===== src/rtl/pkt_bank_buffer.sv =====
// Multi-bank packet buffer: sensor words fill fixed-size banks while
// completed packets are read out whole from the oldest filled bank.
module pkt_bank_buffer #(
  parameter int DATA_WIDTH = 8,
  parameter int PKT_SIZE   = 60,
  parameter int NUM_BANKS  = 2,
  parameter int ADDR_WIDTH = 6
) (
  input  logic                             clk,
  input  logic                             rst_n,
  input  logic                             wr_en,
  input  logic [DATA_WIDTH-1:0]            din,
  input  logic                             wr_abort,
  input  logic                             rd_en,
  output logic [DATA_WIDTH-1:0]            dout,
  output logic                             valid,
  output logic                             rd_last,
  output logic                             pkt_ready,
  output logic                             full,
  output logic [$clog2(NUM_BANKS+1)-1:0]   pkt_cnt,
  output logic                             overflow,
  output logic [15:0]                      drop_cnt
);

  localparam int BANK_W = (NUM_BANKS > 1) ? $clog2(NUM_BANKS) : 1;
  localparam int CNT_W  = $clog2(NUM_BANKS + 1);

  logic [DATA_WIDTH-1:0] mem [NUM_BANKS][PKT_SIZE];

  logic [BANK_W-1:0]     wb_q, wb_d, rb_q, rb_d;
  logic [ADDR_WIDTH-1:0] wa_q, wa_d, ra_q, ra_d;
  logic [CNT_W-1:0]      pkt_cnt_q, pkt_cnt_d;
  logic [DATA_WIDTH-1:0] dout_q, dout_d;
  logic                  valid_q, valid_d;
  logic                  rd_last_q, rd_last_d;
  logic                  overflow_q, overflow_d;
  logic [15:0]           drop_cnt_q, drop_cnt_d;

  logic                  full_w, ready_w;
  logic                  wr_accept, wr_drop, wr_complete;
  logic                  rd_accept, rd_release;
  logic [DATA_WIDTH-1:0] rd_word;

  // Advance a bank pointer, wrapping at NUM_BANKS which need not be a power of 2
  function automatic logic [BANK_W-1:0] next_bank(input logic [BANK_W-1:0] b);
    return (b == BANK_W'(NUM_BANKS - 1)) ? '0 : b + BANK_W'(1);
  endfunction

  // Packet-granular status and the accept/drop/complete/release qualifiers
  always_comb begin
    full_w      = (pkt_cnt_q == CNT_W'(NUM_BANKS));
    ready_w     = (pkt_cnt_q != '0);
    wr_accept   = wr_en & ~full_w & ~wr_abort;
    wr_drop     = wr_en &  full_w & ~wr_abort;
    wr_complete = wr_accept & (wa_q == ADDR_WIDTH'(PKT_SIZE - 1));
    rd_accept   = rd_en & ready_w;
    rd_release  = rd_accept & (ra_q == ADDR_WIDTH'(PKT_SIZE - 1));
    rd_word     = mem[rb_q][ra_q];
  end

  // Write-side pointers: abort rewinds the partial packet, completion moves to the next bank
  always_comb begin
    wa_d = wa_q;
    wb_d = wb_q;
    if (wr_abort) begin
      wa_d = '0;
    end else if (wr_accept) begin
      if (wr_complete) begin
        wa_d = '0;
        wb_d = next_bank(wb_q);
      end else begin
        wa_d = wa_q + ADDR_WIDTH'(1);
      end
    end
  end

  // Read-side pointers and the registered read data path
  always_comb begin
    ra_d      = ra_q;
    rb_d      = rb_q;
    dout_d    = dout_q;
    valid_d   = rd_accept;
    rd_last_d = rd_release;
    if (rd_accept) begin
      dout_d = rd_word;
      if (rd_release) begin
        ra_d = '0;
        rb_d = next_bank(rb_q);
      end else begin
        ra_d = ra_q + ADDR_WIDTH'(1);
      end
    end
  end

  // Packet count, overflow pulse and saturating drop counter
  always_comb begin
    pkt_cnt_d  = pkt_cnt_q;
    overflow_d = wr_drop;
    drop_cnt_d = drop_cnt_q;
    if (wr_complete && !rd_release) begin
      pkt_cnt_d = pkt_cnt_q + CNT_W'(1);
    end else if (rd_release && !wr_complete) begin
      pkt_cnt_d = pkt_cnt_q - CNT_W'(1);
    end
    if (wr_drop && (drop_cnt_q != 16'hFFFF)) begin
      drop_cnt_d = drop_cnt_q + 16'd1;
    end
  end

  // Packet storage; contents are left untouched by reset
  always_ff @(posedge clk) begin
    if (wr_accept) begin
      mem[wb_q][wa_q] <= din;
    end
  end

  // State registers with asynchronous active-low reset
  always_ff @(posedge clk or negedge rst_n) begin
    if (!rst_n) begin
      wb_q       <= '0;
      wa_q       <= '0;
      rb_q       <= '0;
      ra_q       <= '0;
      pkt_cnt_q  <= '0;
      dout_q     <= '0;
      valid_q    <= 1'b0;
      rd_last_q  <= 1'b0;
      overflow_q <= 1'b0;
      drop_cnt_q <= '0;
    end else begin
      wb_q       <= wb_d;
      wa_q       <= wa_d;
      rb_q       <= rb_d;
      ra_q       <= ra_d;
      pkt_cnt_q  <= pkt_cnt_d;
      dout_q     <= dout_d;
      valid_q    <= valid_d;
      rd_last_q  <= rd_last_d;
      overflow_q <= overflow_d;
      drop_cnt_q <= drop_cnt_d;
    end
  end

  assign dout      = dout_q;
  assign valid     = valid_q;
  assign rd_last   = rd_last_q;
  assign pkt_cnt   = pkt_cnt_q;
  assign pkt_ready = ready_w;
  assign full      = full_w;
  assign overflow  = overflow_q;
  assign drop_cnt  = drop_cnt_q;

endmodule

===== config.mk =====
export PLATFORM = asap7
export DESIGN_NAME = pkt_bank_buffer
export DESIGN_NICKNAME = d
export VERILOG_FILES = /design/src/rtl/pkt_bank_buffer.sv
export SDC_FILE = /design/constraint.sdc
export NUM_CORES = 1
export LEC_CHECK = 0
export ABC_CLOCK_PERIOD_IN_PS = 310
export BUFFER_PORTS_ARGS = -buffer_cell BUFx2_ASAP7_75t_R
export CAP_MARGIN = 20
export CORE_ASPECT_RATIO = 0.8
export CORE_MARGIN = 1
export CORE_UTILIZATION = 39
export CORNER = BC
export CTS_CLUSTER_SIZE = 24
export DETAILED_ROUTE_END_ITERATION = 10
export GPL_TIMING_DRIVEN = 0
export PLACE_DENSITY = 0.57
export SLEW_MARGIN = 20
export SYNTH_ARGS = -nofsm -noshare
export SYNTH_HDL_FRONTEND = slang
export SYNTH_SLANG_ARGS = --single-unit

===== constraint.sdc =====
# times in ps, capacitances in fF
create_clock -name clk -period 310 [get_ports clk]
set_input_delay 15.5 -clock clk [delete_from_list [all_inputs] [get_ports clk]]
set_output_delay 15.5 -clock clk [all_outputs]
set_load 1 [all_outputs]

==> results of run 1 <==
==> area by class of cell <==
| cell class | instances | area, um2 | share of cell area, % |
|---|---|---|---|
| Clock inverter | 5 | 0.452 | 0.0614 |
| Tie cell | 43 | 1.88 | 0.256 |
| Buffer | 480 | 40.7 | 5.53 |
| Timing Repair Buffer | 97 | 7.29 | 0.991 |
| Inverter | 326 | 14.4 | 1.96 |
| Multi-Input combinational cell | 3480 | 338 | 46.0 |
| Clock buffer | 83 | 26.6 | 3.61 |
| Tap cell | 346 | 10.1 | 1.37 |
| Sequential cell | 1003 | 296 | 40.3 |
==> power groups by stage <==
stage	Clock, mW	Sequential, mW	Combinational (mW)
3_3_place_gp	0	5.24	6.48
4_1_cts	4.32	5.07	6.55
3_5_place_dp	0	5.24	6.46
2_1_floorplan	0	5.22	4.35
6_report	4.35	5.06	6.96
5_1_grt	4.46	5.06	6.86
==> cell families after synthesis <==
kind of cell	Yosys count	share of synthesized area [%]
buffers and inverters	808	7.75
AOI/OAI and AO/OA	1633	25.1
and+or+nand+nor	1828	23.6
other	1	0.00636
xor gates and xnor gates	19	0.445
DFF	1003	43.1
==> per-stage QoR <==
stage / TNS, ps / util (%) / hold slack, ps
detailed placement: -322 / 40.2 / 29.2
floorplan: 0 / - / -1.40
finish: -41.7 / 42.1 / 7.13
global placement: -213 / 40.2 / 28.1
global route: -5.83 / 42.1 / 3.30
CTS: -0.933 / 42.0 / 0.0402
==> sequential cells by signal, summed over array words and instances, names as in the netlist <==
name and flops:
dout 8, rd_last 1, ra_q 6, mem 960
valid 1, pkt_cnt 2, wa_q 6, rb_q 1
overflow 1, drop_cnt 16, wb_q 1
==> path summary, 6_finish.rpt <==
kind | from | endpoint | slack (ps) | depth (start not counted)
worst max register to register | rb_q | dout[7] | -6 | 10
min in group asynchronous | rst_n | drop_cnt[5] | 8 | 5
worst min-delay path | din[1] | mem[0][113] | 7 | 5
worst max-delay path | rb_q | dout[7] | -6 | 10
max in group asynchronous | rst_n | wa_q[5] | 260 | 5
worst min register to register | mem[0][112] | mem[0][112] | 38 | 1
==> critical path, stage by stage (launching register included) <==
cell and delay, ps:
DFFASRHQNx1 44, BUFx6f 18, INVx3 11, BUFx12f 17
BUFx4f 21, BUFx12f 26, OAI21x1 13, AO221x1 27
AO221x1 33, OA221x2 35, OA22x2 20
==> layer usage <==
metal  vias up  track usage [%]
M7           -                0
M6           6             1.16
M5          84             3.40
M4         662             11.8
M3        5597             29.0
M2       31200             38.2
M1       18100                -
==> cell usage after synthesis (all sizes together) <==
master,n
AO22,12
DFFASRHQN,43
DFFHQN,960
AOI22,20
OA211,274
INV,326
AO32,9
OR5,16
NOR2,48
AO21,372
NAND2,1218
AND2,112
AO221,39
AOI21,24
AO33,34
TIEHI,1
AND4,11
OR2,60
BUF,482
AOI211,1
AND3,272
OA21,787
XNOR2,19
OA221,6
OAI21,40
OR4,76
OR3,15
OA22,6
OAI22,1
AO222,8
==> what timing repair did <==
action | CTS | global route
gates cloned | 0 | 1
setup endpoints to repair | 64 | 19
setup buffers | 3 | 3
hold buffers | 55 | 0
pin swaps | 3 | 12
gates resized for setup | 17 | 69
endpoints found under the hold margin | 538 | 0
==> impl_metrics.yaml, run 1 <==
pwr:
  power.density_nw_per_um2: 22200
  pwr-share-comb_pct: 42.5
  p_seq_share_pct: 30.9
  power.total_mw: 16.4
  p_int_mw: 10.1
  peakVddDrop_uv: 8670
  power.share.clock_pct: 26.6
  p_leak_nw: 534
  swShare_pct: 38.3
  p_sw_mw: 6.27
job:
  maxCapViolations: 0
finish:
  finalNonFillerCells: 5863
  design_area_um2: 736
  drive_above_1_share_pct: 36.1
  nNetsFinal: 5494
  antenna_cells: 0
  final_cell_mix: "NAND2x1 (1205), DFFHQNx1 (960), OA21x2 (787)"
  area_growth_pct: 7.02
  final_common_cell: "NAND2x1"
  fillers: 8638
synthesis:
  synth_area_leader_cell: "DFFHQNx1"
  yosys_warnings: 1
  ys_seq_area_share_pct: 43.1
  ys_top_cells_by_area: "DFFHQNx1 (41%), NAND2x1 (15%), OA21x2 (12%), AO21x1 (4.7%), OA211x2 (4.6%)"
  avgSynthCellArea_um2: 0.130
  syn-cell-area_um2: 688
  ys_types: 41
  syn_inst: 5292
  synth_seq_cells: 1003
  yosys.area.top_type_share_pct: 40.7
cts:
  cts-root-buf: "BUFx16f"
  cts_tree: "done"
  clock_latency_ps: 82
  clock-sinks: 1003
  clkSlewWorstSetupHoldPaths_ps: 18
  h-tree-depth: 2
  cts_inserted_buffers: 50
  clock_path_buffers: 3
die:
  core-area_um2: 1750
  floorplan.rows: 138
  io_pins: 44
  start_util_pct: 39.4
  dieWidth_um: 48.9
  fp.dieH_um: 39.6
  die-area_um2: 1940
placed_design:
  place_ws_ps: -25.4
  io_buffers: 35
  dpl_cell_area_um2: 702
  dp_hpwl_um: 20600
  dpl.cell_count: 5715
  routabilityCongestion: 0.705
detailed_routing:
  routed_wl_um: 28300
  drt-vias-per-instance: 9.49
  highest_layer: "M7"
  m3_wirelength_um: 11700
  drc: 0
  vias: 55600
  wl_m2_um: 10000
  antenna_left: 0
  wl_per_cell_um: 4.83
  route.m4.wl_um: 5410
  firstDrtPassIters: 5
  drt-initial-drc-count: 1395
sta:
  hold_viol: 0
  period_minus_slack_ps: 316
  fin_crit_sh_pct: 102
  slew_headroom_pct: 49.4
  rsz0062_at_grt: "true"
  fmax_mhz: 3160
  report.final.slew_viol_count: 0
  worst_slack_ps: -6.44
  fin_worst_skew_ps: 11.2
  tightest_slew_ps: 162
  setup_viol: 16
critical_path:
  cp_max_fo: 10
  setup.worst_path.end_class: "register"
  critPathRequiredTime_ps: 383
  worstSetupStartpointType: "register"
  critical_path_class: "register to register"
  worst-endpoint-arrival_ps: 389
min_path:
  min_path_type: "primary input to register"
global_routing:
  grt_overflow_total: 0
  grt_max_degree: 44
  gr-usage-all-layers_pct: 16.7
  grt_pass1_vias: 43000
  grt_pass1_wl_um: 35900
status:
  violations: "negative setup slack"
  status: "finished, violations left"
Note: power is estimated with default switching activity, not from simulation.
==> run 2: changes to the inputs <==
--- a/config.mk
+++ b/config.mk
@@ -8,7 +8,7 @@
 export ABC_CLOCK_PERIOD_IN_PS = 310
 export BUFFER_PORTS_ARGS = -buffer_cell BUFx2_ASAP7_75t_R
 export CAP_MARGIN = 20
-export CORE_ASPECT_RATIO = 0.8
+export CORE_ASPECT_RATIO = 2
 export CORE_MARGIN = 1
 export CORE_UTILIZATION = 39
 export CORNER = BC
==> run 2 against run 1 <==
  * Count of clock-buffer cells in the layout is 16 lower
  * Largest power group unchanged
  * The flow still finishes with violations (negative setup slack)
  * Sequential power about the same
  * Worst setup slack lost 0.78 ps
  * Design area hardly changed
  * Routed wire length up 3.9%
  * Die area up 0.47%
  * Combinational power decreased by 1%
  * Global-route usage grew 0.72 points
  * Sequential share of layout area hardly changed
  * Critical path type unchanged
  * First-iteration DRC count is 12% lower
  * Sequential cell count did not move
==> impl_metrics.yaml, run 2 (synthesis gave the netlist of run 1 again) <==
status:
  status: "finished, violations left"
  violations: "negative setup slack"
cts:
  clock-sinks: 1003
  cts_inserted_buffers: 48
  clock_latency_ps: 78
  clock_path_buffers: 3
  h-tree-depth: 2
  cts_tree: "done"
  cts-root-buf: "BUFx16f"
  clkSlewWorstSetupHoldPaths_ps: 17
detailed_routing:
  drt-initial-drc-count: 1222
  drt-vias-per-instance: 9.06
  wl_per_cell_um: 4.87
  vias: 54800
  antenna_left: 0
  routed_wl_um: 29400
  firstDrtPassIters: 6
  drc: 0
critical_path:
  rrSetupSlack_ps: -7
  r2r_start: "rb_q"
  worst-endpoint-arrival_ps: 381
  r2r_end: "dout[5]"
  max_stage_delay_ps: 44
  cp_cell_sequence: "BUFx6f > INVx3 > BUFx6f > BUFx6f > BUFx12f > AO21x1 > AO22x2 > OR4x1 > AOI21x1 > OA221x2 > OA22x2"
  cpMostUsedCell: "BUFx6f"
  reg2reg_depth: 11
  critPathBufInv: 5
  path_delay_family: "compound AO/OA/AOI/OAI gates"
  cp_slowest_cell: "DFFASRHQNx1"
  critPathRequiredTime_ps: 374
  worstSetupStartpointType: "register"
  critical_path_class: "register to register"
  cp_max_fo: 10
  setup.worst_path.end_class: "register"
global_routing:
  grt.m3_usage_pct: 39.6
  grt_max_degree: 44
  busiest_layer: "M3"
  gr-usage-all-layers_pct: 17.4
  grt_use_m4_pct: 4.32
  grt_use_m2_pct: 29.1
  grt_overflow_total: 0
  grt_pass1_wl_um: 37200
  grt_pass1_vias: 44800
finish:
  top_register: "mem"
  fillers: 8848
  final_common_cell: "NAND2x1"
  drive_above_1_share_pct: 35.9
  design_area_um2: 736
  area_growth_pct: 6.98
  final_cell_mix: "NAND2x1 (1205), DFFHQNx1 (960), OA21x2 (787)"
  antenna_cells: 0
  finalNonFillerCells: 6048
  nNetsFinal: 5493
  largest_register_ff_count: 960
die:
  dieWidth_um: 31.7
  floorplan.rows: 219
  start_util_pct: 39.2
  fp.dieH_um: 61.4
  core-area_um2: 1750
  io_pins: 44
  die-area_um2: 1950
pwr:
  power.density_nw_per_um2: 21500
  power.share.clock_pct: 24.7
  p_leak_nw: 527
  swShare_pct: 39.4
  pwr-share-comb_pct: 43.5
  p_int_mw: 9.60
  p_sw_mw: 6.24
  p_seq_share_pct: 31.9
  peakVddDrop_uv: 15800
sta:
  period_minus_slack_ps: 317
  setup_viol: 5
  fin_worst_skew_ps: 9.97
  rsz0062_at_grt: "false"
  worst_slack_ps: -7.22
  fmax_mhz: 3150
  finalHoldWorstSlack_ps: 5.58
  slew_headroom_pct: 34.0
  hold_viol: 0
  report.final.slew_viol_count: 0
  setup_tns_ps: -16.1
  fin_crit_sh_pct: 102
  tightest_slew_ps: 211
placed_design:
  place_ws_ps: -8.92
  routabilityCongestion: 0.708
  io_buffers: 35
  dp_hpwl_um: 22200
  dpl.cell_count: 5917
  dpl_cell_area_um2: 708
job:
  maxCapViolations: 0
min_path:
  min_path_type: "primary input to async pin"
==> run 2: layout make-up <==
type / count / area [um2] / share of cell area [%]
flip-flops and latches: 1003 / 296 / 40.3
repair buffers: 97 / 7.09 / 0.963
clock inverters: 3 / 0.262 / 0.0357
plain buffers: 481 / 39.3 / 5.34
well taps: 548 / 16.0 / 2.17
multi-input cells: 3480 / 338 / 46.0
clock buffers: 67 / 22.3 / 3.03
tie cells: 43 / 1.88 / 0.256
inverters: 326 / 14.4 / 1.95
==> run 2: how the worst max path moves through the flow <==
stage | from | to | cells after the start
after global placement | rb_q | dout[5] | 11
final | rb_q | dout[5] | 11
after detailed placement | rb_q | dout[5] | 11
after CTS | rb_q | dout[7] | 11
after global routing | rb_q | dout[5] | 11
after floorplan | pkt_cnt[0] | mem[1][75] | 10
==> run 2: routing by layer <==
metal,wire [um],up-vias
M1,-,18100
M2,8020,31300
M3,15500,4419
M4,2720,887
M5,3090,40
M6,23,30
M7,94,-
==> run 2: through the flow <==
stage	power (mW)	utilization, %
6_report	15.8	42.0
5_1_grt	15.8	42.0
4_1_cts	15.5	41.9
3_5_place_dp	11.8	40.4
3_3_place_gp	11.8	40.4
2_1_floorplan	9.57	-
==> run 2: worst reg2reg max path: stages, from the launching register on <==
cell and delay [ps]:
DFFASRHQNx1 44, BUFx6f 18, INVx3 11, BUFx6f 17, BUFx6f 18, BUFx12f 28
AO21x1 57, AO22x2 23, OR4x1 31, AOI21x1 16, OA221x2 24, OA22x2 18
==> run 2: power groups by stage <==
stage | clock network (mW) | registers, mW | logic (mW)
after global routing | 3.99 | 5.05 | 6.77
after global placement | 0 | 5.23 | 6.55
final | 3.91 | 5.05 | 6.89
after detailed placement | 0 | 5.23 | 6.54
after floorplan | 0 | 5.22 | 4.35
after CTS | 3.87 | 5.06 | 6.59
==> run 2: what timing repair did <==
action                                  in CTS  in global routing
endpoints found under the setup margin      11                  9
pin swaps                                    3                  4
hold endpoints to repair                   429                  0
hold buffers                                61                  0
resized for setup                            7                 17
setup buffers                                1                  0
==> run 3: changes to the inputs <==
--- a/config.mk
+++ b/config.mk
@@ -5,6 +5,7 @@
 export SDC_FILE = /design/constraint.sdc
 export NUM_CORES = 1
 export LEC_CHECK = 0
+export ABC_AREA = 1
 export ABC_CLOCK_PERIOD_IN_PS = 310
 export BUFFER_PORTS_ARGS = -buffer_cell BUFx2_ASAP7_75t_R
 export CAP_MARGIN = 20
==> run 3 against run 2 <==
  * The flow still finishes with violations (negative setup slack)
  * Core utilization shrank 0.19 points
  * Count of clock-buffer cells in the layout down 2
  * Via count grew 1.6%
  * Hold slack gained 7.4 ps
  * Non-clock buffer count decreased by 49
  * Sequential cell count unchanged
  * Critical path depth grew 1
  * Fmax is 2.0% higher
  * Global-route usage is 0.51 points lower
  * Routed wire length increased by 3.4%
  * Worst setup slack improved by 6.3 ps
  * Critical endpoint is now dout[3]
==> impl_metrics.yaml, run 3 <==
sta:
  report.final.slew_viol_count: 0
  setup_tns_ps: -0.899
  finalHoldWorstSlack_ps: 13.0
  slew_headroom_pct: 46.6
  tightest_slew_ps: 171
  hold_viol: 0
  period_minus_slack_ps: 311
  fmax_mhz: 3220
  rsz0062_at_grt: "false"
  fin_worst_skew_ps: 13.6
  worst_slack_ps: -0.899
  setup_viol: 1
  fin_crit_sh_pct: 100
placed_design:
  routabilityCongestion: 0.682
  io_buffers: 42
  dpl.cell_count: 6306
  dp_hpwl_um: 22800
  dpl_cell_area_um2: 762
  place_ws_ps: -30.3
synthesis:
  avgSynthCellArea_um2: 0.131
  synth_ff_type: "DFFHQNx1"
  async_flop_share_pct: 4.29
  yosys-top-cells-count: "DFFHQNx1 (960), NAND2x1 (931), NOR2x1 (678)"
  synth_seq_cells: 1003
  ys_top_cells_by_area: "DFFHQNx1 (38%), NAND2x1 (11%), NOR2x1 (8.0%), OA21x2 (7.6%), AO21x1 (6.3%)"
  syn-cell-area_um2: 740
  syn_inst: 5654
  ys_seq_area_share_pct: 40.0
  ys_types: 44
  yosys.area.top_type_share_pct: 37.8
  yosysMostFrequentCell: "DFFHQNx1"
  synth_area_leader_cell: "DFFHQNx1"
  yosys_warnings: 1
global_routing:
  gr-usage-all-layers_pct: 16.9
  grt_pass1_vias: 45900
  grt_overflow_total: 0
  grt_pass1_wl_um: 38800
  grt_max_degree: 44
critical_path:
  critPathRequiredTime_ps: 374
  crit_start: "ra_q[1]"
  r2r_end: "dout[3]"
  setup.worst_path.end_class: "register"
  cp_max_fo: 10
  worst-endpoint-arrival_ps: 375
  cp_num_cells: 12
  worstSetupStartpointType: "register"
  reg2reg_depth: 12
  r2r_start: "ra_q[1]"
  path_delay_family: "buffers and inverters"
  cpMostUsedCell: "AOI21x1"
  critical_path_class: "register to register"
  rrSetupSlack_ps: -0.9
  timing.critical_path.to: "dout[3]"
  critPathBufInv: 4
  max_stage_delay_ps: 40
  cp_cell_sequence: "BUFx3 > INVx4 > NAND2x2 > BUFx6f > BUFx2 > AOI211x1 > NOR2x1 > AOI21x1 > NOR2x1 > AOI21x1 > OAI21x1 > AOI21x1"
  cp_slowest_cell: "DFFASRHQNx1"
finish:
  nNetsFinal: 5840
  area_growth_pct: 6.44
  final_common_cell: "DFFHQNx1"
  final_core_util_pct: 41.8
  regArea_um2: 296
  fillers: 9392
  top_register: "mem"
  drive_above_1_share_pct: 25.6
  multi_input_area_um2: 392
  design_area_um2: 788
  finalNonFillerCells: 6411
  final_cell_mix: "DFFHQNx1 (960), NAND2x1 (925), NOR2x1 (677)"
  antenna_cells: 0
  largest_register_ff_count: 960
cts:
  clock_latency_ps: 82
  clock-sinks: 1003
  cts-root-buf: "BUFx16f"
  h-tree-depth: 2
  cts_tree: "done"
  cts_setup_buffers: 0
  cts_inserted_buffers: 48
  clkSlewWorstSetupHoldPaths_ps: 21
  clock_path_buffers: 3
pwr:
  peakVddDrop_uv: 8370
  power.density_nw_per_um2: 21500
  p_leak_nw: 519
  power.total_mw: 16.9
die:
  io_pins: 44
  dieWidth_um: 32.8
  start_util_pct: 39.2
  core-area_um2: 1890
  floorplan.rows: 227
  die-area_um2: 2090
  fp.dieH_um: 63.6
detailed_routing:
  firstDrtPassIters: 5
  drt-vias-per-instance: 8.69
  wl_per_cell_um: 4.75
  antenna_left: 0
  routed_wl_um: 30400
  drc: 0
  drt-initial-drc-count: 1047
  vias: 55700
min_path:
  min_from: "din[4]"
  min_path_type: "primary input to register"
status:
  status: "finished, violations left"
  violations: "negative setup slack"
job:
  maxCapViolations: 0
-- run 3: cell type report --
cell class                 count  share of cell area, %
tap                          568                   2.10
multi-input combinational   3927                   49.8
buffer                       447                   5.09
timing repair buffer          82                  0.759
clock inverter                 1                 0.0407
clock buffer                  65                   2.82
tie                           43                  0.239
inverter                     275                   1.56
sequential                  1003                   37.6
-- run 3: kinds of logic after synthesis --
kind of cell    Yosys count  share of synthesized area, %
compound gates         1871                          27.6
other cells               1                       0.00591
flops                  1003                          40.0
buf+inv                 723                          7.03
simple gates           2039                          25.0
xor+xnor                 17                         0.368
-- run 3: power by group --
group	switching, mW	internal [mW]	leakage (nW)	total (mW)
clock network	1.76	2.13	22.8	3.90
registers	0.106	5.03	132	5.13
logic	5.66	2.22	365	7.88
total	7.53	9.38	519	16.9
-- run 3: how the worst min path moves through the flow --
| stage | end | cells past startpoint | slack, ps |
|---|---|---|---|
| 3_3_place_gp | overflow | 2 | 33 |
| 6_report | mem[0][300] | 5 | 13 |
| 3_5_place_dp | overflow | 2 | 33 |
| 2_1_floorplan | dout[0] | 0 | -1 |
| 5_1_grt | ra_q[0] | 6 | 10 |
| 4_1_cts | mem[0][300] | 5 | 0.9 |
-- run 3: tightest hold or removal path, delay by kind of cell --
family	cells	cell delay (ps)
buf+inv	4	68
compound gates	1	23
-- run 3: repair_timing --
item                       4_1_cts  5_1_grt
pin swaps                        2        2
gates resized for setup         12       17
hold endpoints to repair       215        0
setup endpoints to repair        8       19
hold buffers                    40        0
-- run 3: layer usage --
| layer | vias to the layer above | routed length (um) | GRT usage [%] |
|---|---|---|---|
| M7 | - | 204 | 0.885 |
| M6 | 49 | 32 | 0.0893 |
| M5 | 62 | 2500 | 8.63 |
| M4 | 864 | 2620 | 3.98 |
| M3 | 3911 | 16300 | 39.0 |
| M2 | 32100 | 8780 | 29.5 |
| M1 | 18700 | - | - |
